File: src/rtl/mips_cpu_reg_writeback.sv
// Write-back queue in front of the register file write port.
// Collects writes from the ALU path (A, fixed priority) and the load-return
// path (B) into an in-order FIFO, then drains one entry per cycle.
// Optional bypass lookup is built only when WB_BYPASS_EN is defined.
module mips_cpu_reg_writeback #(
  parameter int unsigned DEPTH  = 4,
  parameter int unsigned DATA_W = 32
) (
  input  logic                       clk,
  input  logic                       reset_n,
  input  logic                       a_valid,
  output logic                       a_ready,
  input  logic [4:0]                 a_addr,
  input  logic [DATA_W-1:0]          a_data,
  input  logic                       b_valid,
  output logic                       b_ready,
  input  logic [4:0]                 b_addr,
  input  logic [DATA_W-1:0]          b_data,
  input  logic                       hold,
  output logic                       write,
  output logic [4:0]                 wrAddr,
  output logic [DATA_W-1:0]          wrData,
  input  logic [4:0]                 lk_addr,
  output logic                       lk_hit,
  output logic [DATA_W-1:0]          lk_data,
  output logic [$clog2(DEPTH):0]     count,
  output logic                       full,
  output logic                       empty
);

  localparam int unsigned PW = (DEPTH > 1) ? $clog2(DEPTH) : 1;
  localparam int unsigned CW = $clog2(DEPTH) + 1;

  logic [4:0]        addr_q [DEPTH];
  logic [DATA_W-1:0] data_q [DEPTH];
  logic [PW-1:0]     head_q, tail_q;
  logic [CW-1:0]     count_q;

  logic              pop, push, a_fire, b_fire;
  logic [4:0]        push_addr;
  logic [DATA_W-1:0] push_data;

  assign empty   = (count_q == '0);
  assign full    = (count_q == CW'(DEPTH));
  assign count   = count_q;

  // The register file always accepts, so a visible write is a completed pop.
  assign pop     = !empty && !hold;
  assign a_ready = !full || pop;
  assign b_ready = !a_valid && (!full || pop);
  assign a_fire  = a_valid && a_ready;
  assign b_fire  = b_valid && b_ready;

  assign push_addr = a_fire ? a_addr : b_addr;
  assign push_data = a_fire ? a_data : b_data;
  // Writes to r0 complete the handshake but are dropped.
  assign push      = (a_fire || b_fire) && (push_addr != 5'd0);

  assign write  = pop;
  assign wrAddr = pop ? addr_q[head_q] : 5'd0;
  assign wrData = pop ? data_q[head_q] : '0;

  // Entry storage; not reset since stale entries are masked by count.
  always_ff @(posedge clk) begin
    if (push) begin
      addr_q[tail_q] <= push_addr;
      data_q[tail_q] <= push_data;
    end
  end

  // Pointers and occupancy; pointers wrap naturally as DEPTH is a power of two.
  always_ff @(posedge clk or negedge reset_n) begin
    if (!reset_n) begin
      head_q  <= '0;
      tail_q  <= '0;
      count_q <= '0;
    end else begin
      if (push) tail_q <= tail_q + PW'(1);
      if (pop)  head_q <= head_q + PW'(1);
      if (push && !pop)      count_q <= count_q + CW'(1);
      else if (pop && !push) count_q <= count_q - CW'(1);
    end
  end

`ifdef WB_BYPASS_EN
  logic [PW-1:0] lk_idx;

  // Scan from oldest to youngest so the youngest match wins.
  always_comb begin
    lk_hit  = 1'b0;
    lk_data = '0;
    lk_idx  = '0;
    for (int unsigned i = 0; i < DEPTH; i++) begin
      lk_idx = head_q + PW'(i);
      if ((CW'(i) < count_q) && (addr_q[lk_idx] == lk_addr) && (lk_addr != 5'd0)) begin
        lk_hit  = 1'b1;
        lk_data = data_q[lk_idx];
      end
    end
  end
`else
  logic unused_lk_addr;
  assign unused_lk_addr = ^lk_addr;
  assign lk_hit  = 1'b0;
  assign lk_data = '0;
`endif

endmodule
File: config.mk
export PLATFORM = asap7
export DESIGN_NAME = mips_cpu_reg_writeback
export DESIGN_NICKNAME = d
export VERILOG_FILES = /design/src/rtl/mips_cpu_reg_writeback.sv
export SDC_FILE = /design/constraint.sdc
export NUM_CORES = 1
export LEC_CHECK = 0
export BUFFER_PORTS_ARGS = -buffer_cell BUFx2_ASAP7_75t_R
export CELL_PAD_IN_SITES_DETAIL_PLACEMENT = 1
export CELL_PAD_IN_SITES_GLOBAL_PLACEMENT = 2
export CORE_MARGIN = 2.5
export CORE_UTILIZATION = 39
export CORNER = TC
export CTS_BUF_LIST = BUFx4_ASAP7_75t_R BUFx8_ASAP7_75t_R BUFx16f_ASAP7_75t_R
export DETAILED_ROUTE_END_ITERATION = 8
export GPL_ROUTABILITY_DRIVEN = 1
export MAX_ROUTING_LAYER = M5
export PLACE_DENSITY = 0.91
export SYNTH_ARGS = -nofsm -noshare
export SYNTH_HDL_FRONTEND = slang
export SYNTH_SLANG_ARGS = --single-unit
File: constraint.sdc
# times in ps, capacitances in fF
create_clock -name clk -period 910 [get_ports clk]
set_clock_uncertainty 20 [all_clocks]
set_input_delay 182 -clock clk [delete_from_list [all_inputs] [get_ports clk]]
set_output_delay 182 -clock clk [all_outputs]
set_load 10 [all_outputs]
# After elaboration in Yosys (flattened, before gate mapping)
# Memory sizes are Yosys's and may differ from the RTL's.
# Index checks and enable logic that the tools add are counted.
[totals] register_bits=7 ram_bits=148 word_cells=36 n_memories=2 output_inout_bits=78
[memory_table] name="data_q" words=4 word_bits=32 rd=1 rd_ports_with_merged_regs=0 write_ports=1 line_no="35" rtl="logic [DATA_W-1:0] data_q [DEPTH];"
[memory_table] name="addr_q" words=4 word_bits=5 rd=1 rd_ports_with_merged_regs=0 write_ports=1 line_no="34" rtl="logic [4:0] addr_q [DEPTH];"
[classes] add_sub_neg=4 n_mux=8 n_eq_ne=1 reduce_logical=18
[op_table] op="32-bit 2-to-1 mux" count=2
[op_table] op="5-bit 2-to-1 mux" count=2
[op_table] op="1-bit logical AND" count=7
[op_table] op="1-bit zero test" count=6
[op_table] op="3-bit 2-to-1 mux" count=2
[op_table] op="5-bit nonzero test" count=1
[op_table] op="2-bit by 1-bit adder with 2-bit output (second input constant)" count=2
[op_table] op="3-bit by 1-bit adder with 3-bit output (second input constant)" count=1
[op_table] op="3-bit == test (second input constant)" count=1
[op_table] op="3-bit zero test" count=1
[op_table] op="3-bit by 1-bit subtractor with 3-bit output (second input constant)" count=1
[op_table] op="1-bit logical OR" count=2
[op_table] op="1-bit 2-to-1 mux" count=2
[op_table] op="2-bit nonzero test" count=1

# Depth between registers and ports, before layout
# Gate-level depths: netlist of the first run.
[logic_depth] depth_word=12 ltp_mapped=10

# Least setup slack after synthesis of the first run
# No wires, ideal clock.
[synth_path] path_type="in2out" startpoint="input hold" endpoint="output wrData[22]" stages=6 arrival_time_ps=388.8 slack_ps=319.2 path_buffers=3 path_cell_list="BUFx3 OR2x2 INVx1 BUFx2 BUFx2 OA21x2"
[synth_between] elab_chain_len=3
[synth_rtl] item="start: declaration" line_no="19" rtl="input logic hold,"
[synth_rtl] item="1-bit zero test" line_no="48" rtl="assign pop = !empty && !hold;"
[synth_rtl] item="1-bit logical AND" line_no="48"
[synth_rtl] item="net write" line_no="20" rtl="output logic write,"
[synth_rtl] item="32-bit 2-to-1 mux" line_no="61" rtl="assign wrData = pop ? data_q[head_q] : '0;"
[synth_rtl] item="end: declaration" line_no="22" rtl="output logic [DATA_W-1:0] wrData,"
# The timed path passes the listed nets, and every way through them passes these cells.

# Worst setup path in the final report of the first run
[layout_path] startpoint="register count_q[0] (netlist: count[0])" endpoint="output wrData[15]"
[layout_between] elab_chain_len=4
[layout_rtl] item="start: declaration" line_no="37" rtl="logic [CW-1:0] count_q;"
[layout_rtl] item="start signal: assignment" line_no="80" rtl="if (push && !pop) count_q <= count_q + CW'(1);"
[layout_rtl] item="start signal: assignment" line_no="81" rtl="else if (pop && !push) count_q <= count_q - CW'(1);"
[layout_rtl] item="3-bit zero test" line_no="43" rtl="assign empty = (count_q == '0);"
[layout_rtl] item="1-bit zero test" line_no="48"
[layout_rtl] item="1-bit logical AND" line_no="48"
[layout_rtl] item="32-bit 2-to-1 mux" line_no="61"
# Every way passes these cells.

==> results of run 1 <==
-- cell families (layout without fill, tap and decap cells) --
group,count (synthesis),count (layout),share of synthesized area (%)
and+or+nand+nor,147,147,10.9
xor gates and xnor gates,5,5,0.660
DFF,155,155,37.7
AOI/OAI and AO/OA,454,454,37.1
other,2,40,0.0720
buffers and inverters,278,320,13.6
-- final cells by class --
type,instances,area [um^2],share of cell area [%]
Timing Repair Buffer,129,9.67,7.21
Sequential cell,155,45.8,34.2
Inverter,159,6.97,5.20
Tie cell,40,1.75,1.30
Tap cell,128,3.73,2.78
Multi-Input combinational cell,606,59.0,44.0
Clock inverter,11,1.27,0.946
Clock buffer,21,5.86,4.37
-- cells in the mapped netlist, drive strengths merged --
cell / n
AND2: 44
AND3: 4
AND5: 1
AO21: 188
AO31: 1
AOI22: 1
BUF: 119
DFFASRHQN: 7
DFFHQN: 148
INV: 159
NAND2: 81
NOR2: 1
OA21: 185
OA211: 77
OA31: 1
OAI21: 1
OR2: 5
OR3: 8
OR4: 1
OR5: 2
TIEHI: 1
TIELO: 1
XNOR2: 5
-- placed cells by master (no fill, tap or decap), types with 2 or more instances in the layout --
cell and instances:
XNOR2x2 5, TIELOx1 33, INVx6 2, AND3x1 4
BUFx4 2, OA211x2 77, NAND2x2 4, AO21x1 188
AND2x2 44, NAND2x1 77, OR5x1 2, INVx5 2
DFFHQNx1 148, BUFx16f 16, BUFx8 3, INVx1 158
BUFx2 123, OR3x1 8, BUFx6f 3, INVx3 3
TIEHIx1 7, DFFASRHQNx1 7, OR2x2 5, INVx4 3
BUFx3 3, OA21x2 185
-- registers in the layout, indices dropped and copies added (netlist names) --
signal  flops
count       3
data_q    128
addr_q     20
tail_q      2
head_q      2
-- metal layers --
layer  global-route usage, %  part of all wire (%)  wire length, um
M5                      2.44                   4.9              151
M7                         -                     0                0
M3                      14.3                    47             1450
M4                      2.91                   9.1              279
M6                         -                     0                0
M2                      15.1                    39             1190
-- power by group --
part	internal (uW)	total, uW	switching (uW)
clock	144	238	94.3
sequential	403	459	55.8
combinational	378	806	427
-- final timing paths --
| kind | cells past startpoint | end | slack [ps] |
|---|---|---|---|
| max reg2reg | 6 | data_q[3][19]$_DFFE_PP_ | 371 |
| min reg2reg | 3 | data_q[1][23]$_DFFE_PP_ | 57 |
| min in group clk | 3 | data_q[1][23]$_DFFE_PP_ | 57 |
| max | 6 | wrData[15] | 218 |
| min | 1 | count[0]$_DFFE_PN0P_ | 48 |
| max in group asynchronous | 1 | tail_q[1]$_DFFE_PN0P_ | 794 |
-- stage by stage --
stage	cells	power, uW	utilization, %	instance area (um^2)	setup slack (ps)
after detailed placement	1217	1280	41.7	127	235
after global placement	1217	1270	41.7	127	236
after global routing	1249	1560	44.1	134	193
after floorplan	1079	1200	-	123	319
final	1249	1500	44.1	134	218
after CTS	1249	1510	44.1	134	211
-- worst register-to-register path, stage by stage, from the launching register on --
cell         delay (ps)
DFFASRHQNx1          90
NAND2x2              23
OR3x1                43
OA211x2              95
NAND2x1             145
BUFx3                66
OA21x2               41
==> results.py, run 1 <==
metrics = {
    "run_status": {
        "status": "complete, no violations",
    },
    "logic_synthesis": {
        "syn_inst": 1041,
        "synth_top_area_share_pct": 35.5,
        "synth_top_cell_by_area": "DFFHQNx1",
        "synth_area_leaders": "DFFHQNx1, OA21x2, AO21x1",
        "avgSynthCellArea_um2": 0.117,
        "synth-seq-area-share_pct": 37.7,
        "yosysWarnings": 1,
        "syn_area_um2": 121,
        "synth-seq-cells": 155,
        "synthDistinctLibCells": 29,
    },
    "worst_setup_path": {
        "arrival_ps": 490,
        "crit_required_ps": 708,
        "crit_type": "reg2out",
        "rr_startpoint": "count[0]$_DFFE_PN0P_",
        "crit_buf_inv": 3,
        "startpoint_type": "register",
        "worstPathCellList": "AND3x1 -> OR2x2 -> INVx1 -> BUFx3 -> OA21x2 -> BUFx2",
        "slowest_delay_ps": 90,
        "slowest_stage": "DFFASRHQNx1",
        "crit_path_start": "count[0]$_DFFE_PN0P_",
        "critical_path.max_fanout": 21,
        "crit_family": "buffers and inverters",
        "crit_path_end_kind": "output pin",
    },
    "route": {
        "first_pass_iters": 4,
        "postRouteAntennaNets": 0,
        "routed_via_density": 7.04,
        "wl_per_cell_um": 2.46,
        "wl_um": 3070,
        "route.detailed.drc": 0,
        "vias": 8799,
        "dr.first_iter.drc_count": 167,
    },
    "global_routing": {
        "grt_max_degree": 118,
        "grt_usage_pct": 9.29,
        "grt_pass1_vias": 8489,
        "grt_first_pass_wirelength_um": 4630,
        "overflow": 0,
    },
    "place": {
        "hpwl_um": 1950,
        "place_congestion": 0.546,
        "port_buffers": 123,
    },
    "finish": {
        "nets": 1192,
        "n_fill_cell": 2034,
        "num_antenna_cells": 0,
        "area_delta_synth_final_pct": 10.4,
        "drive_above_1_share_pct": 43.2,
    },
    "clocking": {
        "postCtsHoldBufs": 0,
        "clk_path_buf_depth": 2,
        "path_clk_slew_ps": 16,
        "tritoncts": "done",
        "numCtsBuffers": 17,
        "cts_resized": 0,
        "clock_latency_ps": 108,
        "clockRootBuffer": "BUFx4",
        "cts_max_level": 4,
        "cts_num_sinks": 155,
        "cts_setup_buffers": 0,
    },
    "sta": {
        "holdWs_ps": 48.2,
        "setup_viol": 0,
        "fmax_mhz": 1450,
        "hold_violations": 0,
        "setup_tns_ps": 0,
        "fin_crit_sh_pct": 76.0,
        "worst_pin_slew_ps": 243,
        "max_slew_margin_pct": 24.0,
        "rsz0062_at_grt": "no",
        "slew_viol_final": 0,
        "fin_crit_ps": 692,
    },
    "flow_run": {
        "cap_violations": 0,
    },
    "die": {
        "num_io_pins": 162,
        "die_h_um": 22.6,
        "row_count": 64,
        "dieArea_um2": 513,
        "chipWidth_um": 22.6,
        "initial_core_util_pct": 39.9,
        "coreArea_um2": 304,
    },
    "pwr": {
        "p_leak_uw": 0.110,
        "vdd_drop_max_mv": 2.67,
        "power_density_mw_per_mm2": 11200,
    },
    "worst_hold_path": {
        "hp-class": "in2async",
    },
}
Note: power is estimated with default switching activity, not from simulation.
==> run 2, diff against run 1 <==
--- a/config.mk
+++ b/config.mk
@@ -9,13 +9,13 @@
 export CELL_PAD_IN_SITES_DETAIL_PLACEMENT = 1
 export CELL_PAD_IN_SITES_GLOBAL_PLACEMENT = 2
 export CORE_MARGIN = 2.5
-export CORE_UTILIZATION = 39
+export CORE_UTILIZATION = 32
 export CORNER = TC
 export CTS_BUF_LIST = BUFx4_ASAP7_75t_R BUFx8_ASAP7_75t_R BUFx16f_ASAP7_75t_R
 export DETAILED_ROUTE_END_ITERATION = 8
 export GPL_ROUTABILITY_DRIVEN = 1
 export MAX_ROUTING_LAYER = M5
-export PLACE_DENSITY = 0.91
+export PLACE_DENSITY = 0.81
 export SYNTH_ARGS = -nofsm -noshare
 export SYNTH_HDL_FRONTEND = slang
 export SYNTH_SLANG_ARGS = --single-unit
==> constraint.sdc (replaced) <==
# times in ps, capacitances in fF
create_clock -name clk -period 601 [get_ports clk]
set_clock_uncertainty 20 [all_clocks]
set_input_delay 120.2 -clock clk [delete_from_list [all_inputs] [get_ports clk]]
set_output_delay 120.2 -clock clk [all_outputs]
set_load 10 [all_outputs]
==> run 2 against run 1 <==
  * Count of clock-buffer cells in the layout decreased by 1
  * Critical path type unchanged
  * Total power grew 51%
  * Clock power rose by 49%
  * Hold slack got worse by 31 ps
  * Combinational power is 51% higher
  * Critical path depth is 2 lower
  * Highest routed layer unchanged
  * Largest cell class unchanged
==> results.py, run 2 (synthesized netlist as in run 1, its figures left out) <==
metrics = {
    "sta": {
        "setup_tns_ps": 0,
        "worst_pin_slew_ps": 318,
        "slew_viol_final": 0,
        "fmax_mhz": 1720,
        "setup_viol": 0,
        "rsz0062_at_grt": "no",
        "fin_crit_ps": 580,
        "fin_crit_sh_pct": 96.6,
        "hold_violations": 0,
        "max_slew_margin_pct": 0.536,
    },
    "place": {
        "port_buffers": 123,
        "hpwl_um": 1960,
        "placed_area_um2": 128,
        "place_congestion": 0.534,
    },
    "global_routing": {
        "grt_pass1_vias": 8373,
        "grt_max_degree": 128,
        "grt_first_pass_wirelength_um": 4650,
        "overflow": 0,
        "grt_usage_pct": 8.06,
    },
    "route": {
        "postRouteAntennaNets": 0,
        "top_layer_used": "M5",
        "vias": 8844,
        "dr_wl_m4_um": 288,
        "first_pass_iters": 4,
        "m2_length_um": 1290,
        "route.detailed.drc": 0,
        "routed_via_density": 6.98,
        "wl_per_cell_um": 2.46,
        "wl_um": 3120,
        "dr.first_iter.drc_count": 208,
        "wl_m3_um": 1410,
    },
    "clocking": {
        "cts_num_sinks": 155,
        "path_clk_slew_ps": 17,
        "clock_latency_ps": 107,
        "clockRootBuffer": "BUFx4",
        "cts_max_level": 4,
        "numCtsBuffers": 17,
        "clk_path_buf_depth": 2,
        "tritoncts": "done",
    },
    "die": {
        "num_io_pins": 162,
        "chipWidth_um": 24.5,
        "die_h_um": 24.5,
        "coreArea_um2": 373,
        "dieArea_um2": 599,
        "row_count": 71,
        "initial_core_util_pct": 32.6,
    },
    "finish": {
        "drive_above_1_share_pct": 43.4,
        "area_delta_synth_final_pct": 10.9,
        "num_antenna_cells": 0,
        "n_fill_cell": 2263,
        "nets": 1196,
        "regMostFlops": "data_q",
        "final_area_um2": 135,
        "final_cell_mix": "AO21x1, OA21x2, INVx1",
        "final_common_cell": "AO21x1",
        "largest_reg_flops": 128,
    },
    "pwr": {
        "p_leak_uw": 0.110,
        "vdd_drop_max_mv": 3.98,
        "power_density_mw_per_mm2": 16900,
    },
    "flow_run": {
        "cap_violations": 0,
    },
    "worst_setup_path": {
        "worst-r2r-cell-count": 6,
        "endpoint": "wrData[27]",
        "worstReg2RegEnd": "data_q[1][23]$_DFFE_PP_",
        "crit_type": "reg2out",
        "rr_startpoint": "count[0]$_DFFE_PN0P_",
        "crit_path_start": "head_q[1]$_DFFE_PN0P_",
        "arrival_ps": 440,
        "crit_path_end_kind": "output pin",
        "r2r_setup_slack_ps": 134,
        "critical_path.max_fanout": 94,
        "crit_required_ps": 461,
        "startpoint_type": "register",
    },
    "run_status": {
        "status": "complete, no violations",
    },
    "worst_hold_path": {
        "hp-class": "in2async",
    },
}
-- run 2: power by group --
part	switching, uW	internal, uW	total [uW]
sequential	83.8	610	694
clock	143	212	355
combinational	648	575	1220
total	875	1400	2270
-- run 2: metal layers --
layer	up-vias	track usage, %
M1	3513	-
M2	4837	13.9
M3	393	12.0
M4	101	2.58
M5	0	1.74
M6	0	-
M7	-	-
-- run 2: cell type report --
class,instances,area [um^2],share of cell area (%)
multi-input cells,606,59.0,43.8
flip-flops and latches,155,45.8,34.0
repair buffers,133,10.0,7.46
inverters,159,6.97,5.17
clock buffers,20,5.69,4.22
well taps,142,4.14,3.07
tie cells,40,1.75,1.30
clock inverters,12,1.30,0.963
-- run 2: worst min path at each step --
stage / from / endpoint / cells after the start
5_1_grt: reset_n / count[0]$_DFFE_PN0P_ / 3
6_report: reset_n / count[0]$_DFFE_PN0P_ / 3
4_1_cts: reset_n / count[0]$_DFFE_PN0P_ / 2
2_1_floorplan: addr_q[2][0]$_DFFE_PP_ / addr_q[2][0]$_DFFE_PP_ / 3
3_5_place_dp: data_q[2][25]$_DFFE_PP_ / data_q[2][25]$_DFFE_PP_ / 3
3_3_place_gp: data_q[2][3]$_DFFE_PP_ / data_q[2][3]$_DFFE_PP_ / 3
-- run 2: critical path: stages, from the launching register on --
cell and delay [ps]:
DFFASRHQNx1 65, BUFx6f 36, OA211x2 99, OA21x2 26
BUFx2 34
-- run 2: timing repair --
action                    4_1_cts  5_1_grt
hold buffers                    1        1
hold endpoints to repair        7        7
setup buffers                   0        0
gates resized for setup         0        0
-- run 2: stage by stage --
stage	setup slack, ps	util [%]	hold slack (ps)	total power, uW	cells
2_1_floorplan	117	-	55.7	1810	1079
3_3_place_gp	112	34.2	56.6	1930	1233
3_5_place_dp	111	34.2	57.2	1940	1233
4_1_cts	25.3	36.1	0.738	2290	1266
5_1_grt	8.66	36.2	13.9	2360	1267
6_report	20.6	36.2	17.3	2270	1267
==> run 3, diff against run 2 <==
--- a/config.mk
+++ b/config.mk
@@ -14,6 +14,7 @@
 export CTS_BUF_LIST = BUFx4_ASAP7_75t_R BUFx8_ASAP7_75t_R BUFx16f_ASAP7_75t_R
 export DETAILED_ROUTE_END_ITERATION = 8
 export GPL_ROUTABILITY_DRIVEN = 1
+export GPL_TIMING_DRIVEN = 0
 export MAX_ROUTING_LAYER = M5
 export PLACE_DENSITY = 0.81
 export SYNTH_ARGS = -nofsm -noshare
==> constraint.sdc (replaced) <==
# times in ps, capacitances in fF
create_clock -name clk -period 601 [get_ports clk]
set_clock_uncertainty 20 [all_clocks]
set_input_delay 60.1 -clock clk [delete_from_list [all_inputs] [get_ports clk]]
set_output_delay 60.1 -clock clk [all_outputs]
set_load 10 [all_outputs]
==> run 3 against run 2 <==
  * Clock power rose by 10%
  * First-iteration DRC count fell by 11%
  * Combinational power rose by 9%
  * Critical path type unchanged
  * Setup slack improved by 47 ps
  * Design area rose by 12%
  * Wire length rose by 24%
  * Count of clock-buffer cells in the layout rose by 1
  * Die area did not move
  * Critical path depth rose by 3
  * Highest routed layer unchanged
==> results.py, run 3 (synthesized netlist as in run 1, its figures left out) <==
metrics = {
    "worst_setup_path": {
        "slowest_stage": "DFFASRHQNx1",
        "crit_type": "reg2out",
        "critPathMostFrequentCell": "BUFx2",
        "worstReg2RegEnd": "data_q[0][5]$_DFFE_PP_",
        "worst-r2r-cell-count": 9,
        "arrival_ps": 453,
        "crit_family": "buffers and inverters",
        "crit_path_end_kind": "output pin",
        "rr_startpoint": "count[1]$_DFFE_PN0P_",
        "crit_required_ps": 521,
        "slowest_delay_ps": 88,
        "startpoint_type": "register",
        "critical_path.max_fanout": 10,
        "r2r_setup_slack_ps": 222,
        "worstPathCellList": "AND3x1 -> OR2x2 -> INVx1 -> BUFx2 -> BUFx2 -> OA21x2 -> BUFx2",
        "crit_buf_inv": 4,
    },
    "die": {
        "die_h_um": 24.5,
        "coreArea_um2": 373,
        "chipWidth_um": 24.5,
        "initial_core_util_pct": 32.6,
        "dieArea_um2": 599,
        "row_count": 71,
        "num_io_pins": 162,
    },
    "route": {
        "wl_m3_um": 1820,
        "dr.first_iter.drc_count": 186,
        "first_pass_iters": 4,
        "route.detailed.drc": 0,
        "m2_length_um": 1570,
        "postRouteAntennaNets": 0,
        "vias": 10056,
        "wl_per_cell_um": 2.61,
        "dr_wl_m4_um": 316,
        "top_layer_used": "M5",
        "routed_via_density": 6.81,
        "wl_um": 3860,
    },
    "sta": {
        "max_slew_margin_pct": 65.5,
        "fin_crit_ps": 534,
        "worst_pin_slew_ps": 110,
        "setup_viol": 0,
        "setup_tns_ps": 0,
        "fmax_mhz": 1870,
        "rsz0062_at_grt": "no",
        "hold_violations": 0,
        "fin_crit_sh_pct": 88.8,
        "slew_viol_final": 0,
    },
    "pwr": {
        "power_density_mw_per_mm2": 16000,
        "seq_power_share_pct": 28.6,
        "swShare_pct": 38.8,
        "combPwrFrac_pct": 55.2,
        "p_leak_uw": 0.130,
        "p_int_uw": 1480,
        "clkPwrFrac_pct": 16.2,
        "power.net_switching_uw": 936,
        "vdd_drop_max_mv": 4.22,
    },
    "worst_hold_path": {
        "min_from": "a_data[1]",
        "min_path_cells": 4,
        "hp-class": "in2reg",
        "holdPathEnd": "data_q[2][1]$_DFFE_PP_",
    },
    "clocking": {
        "cts_resized": 0,
        "clockRootBuffer": "BUFx4",
        "numCtsBuffers": 17,
        "tritoncts": "done",
        "cts_num_sinks": 155,
        "clock_latency_ps": 108,
        "cts_max_level": 4,
        "clk_path_buf_depth": 2,
        "cts_setup_buffers": 0,
        "path_clk_slew_ps": 15,
    },
    "finish": {
        "final_common_cell": "BUFx2",
        "fin_cells": 1477,
        "final_cell_mix": "BUFx2, AO21x1, OA21x2",
        "drive_above_1_share_pct": 52.3,
        "num_antenna_cells": 0,
        "nets": 1406,
        "final_util_pct": 40.6,
        "regMostFlops": "data_q",
        "final_area_um2": 151,
        "area_delta_synth_final_pct": 24.6,
        "largest_reg_flops": 128,
    },
    "place": {
        "placed_area_um2": 136,
        "placed_cells": 1343,
        "hpwl_um": 2760,
        "place_congestion": 0.582,
        "port_buffers": 122,
    },
    "run_status": {
        "status": "complete, no violations",
    },
    "flow_run": {
        "cap_violations": 0,
    },
    "global_routing": {
        "grt_first_pass_wirelength_um": 5580,
        "grt_usage_pct": 9.92,
        "grt_max_degree": 17,
        "overflow": 0,
        "grt_pass1_vias": 9527,
    },
}
run 3: cell types whose count changed in the layout (fill, tap and decap cells not counted):
cell	previous run	this run
BUFx2	125	324
BUFx3	4	9
BUFx16f	16	19
BUFx4f	0	3
INVx4	3	0
INVx6	2	5
BUFx6f	4	6
INVx5	2	0
BUFx12f	0	1
BUFx4	2	1
BUFx8	2	1
INVx8	0	1
run 3: how the worst max path moves through the flow:
stage                               from    endpoint  cells past startpoint
CTS                 count[1]$_DFFE_PN0P_  wrData[29]                      7
finish              count[1]$_DFFE_PN0P_  wrData[23]                      7
detailed placement  count[1]$_DFFE_PN0P_  wrData[29]                      7
global placement    count[1]$_DFFE_PN0P_  wrData[29]                      7
global route        count[1]$_DFFE_PN0P_  wrData[27]                      7
floorplan           count[1]$_DFFE_PN0P_  wrData[22]                      6
run 3: cell type report:
cell class | count | area [um^2]
fillers | 2492 | 221
plain buffers | 119 | 9.56
flip-flops and latches | 155 | 45.8
clock buffers | 21 | 6.37
multi-input cells | 606 | 59.0
inverters | 159 | 6.97
well taps | 142 | 4.14
clock inverters | 11 | 1.33
repair buffers | 224 | 16.3
tie cells | 40 | 1.75
run 3: repair_timing:
item | CTS | global route
hold buffers | 98 | 4
endpoints found under the setup margin | 0 | 0
endpoints found under the hold margin | 158 | 7
run 3: power groups by stage:
| stage | Combinational, uW | Clock, uW | Sequential [uW] |
|---|---|---|---|
| after floorplan | 1120 | 0 | 694 |
| after global placement | 1310 | 0 | 700 |
| after detailed placement | 1320 | 0 | 702 |
| after CTS | 1340 | 394 | 691 |
| after global routing | 1390 | 403 | 699 |
| final | 1330 | 392 | 690 |
run 3: stage by stage:
step | hold WS [ps] | worst slack [ps] | total power, uW
floorplan | 18.9 | 177 | 1810
global placement | 41.0 | 182 | 2010
detailed placement | 41.1 | 181 | 2020
CTS | 0.911 | 66.3 | 2420
global route | 0.00551 | 52.4 | 2500
finish | 3.43 | 67.5 | 2420
run 3: worst reg2reg max path, stage delays in order (launching register included):
cell and delay (ps):
DFFASRHQNx1 87, NAND2x2 24, OR3x1 36, BUFx6f 20, OA211x2 38, BUFx6f 23
BUFx12f 24, NAND2x2 31, BUFx6f 36, OA21x2 26
run 3: layer usage:
layer / vias up / global-route usage [%]
M4: 108 / 2.56
M2: 5576 / 16.9
M7: - / -
M5: 0 / 1.99
M1: 3933 / -
M3: 439 / 15.5
M6: 0 / -
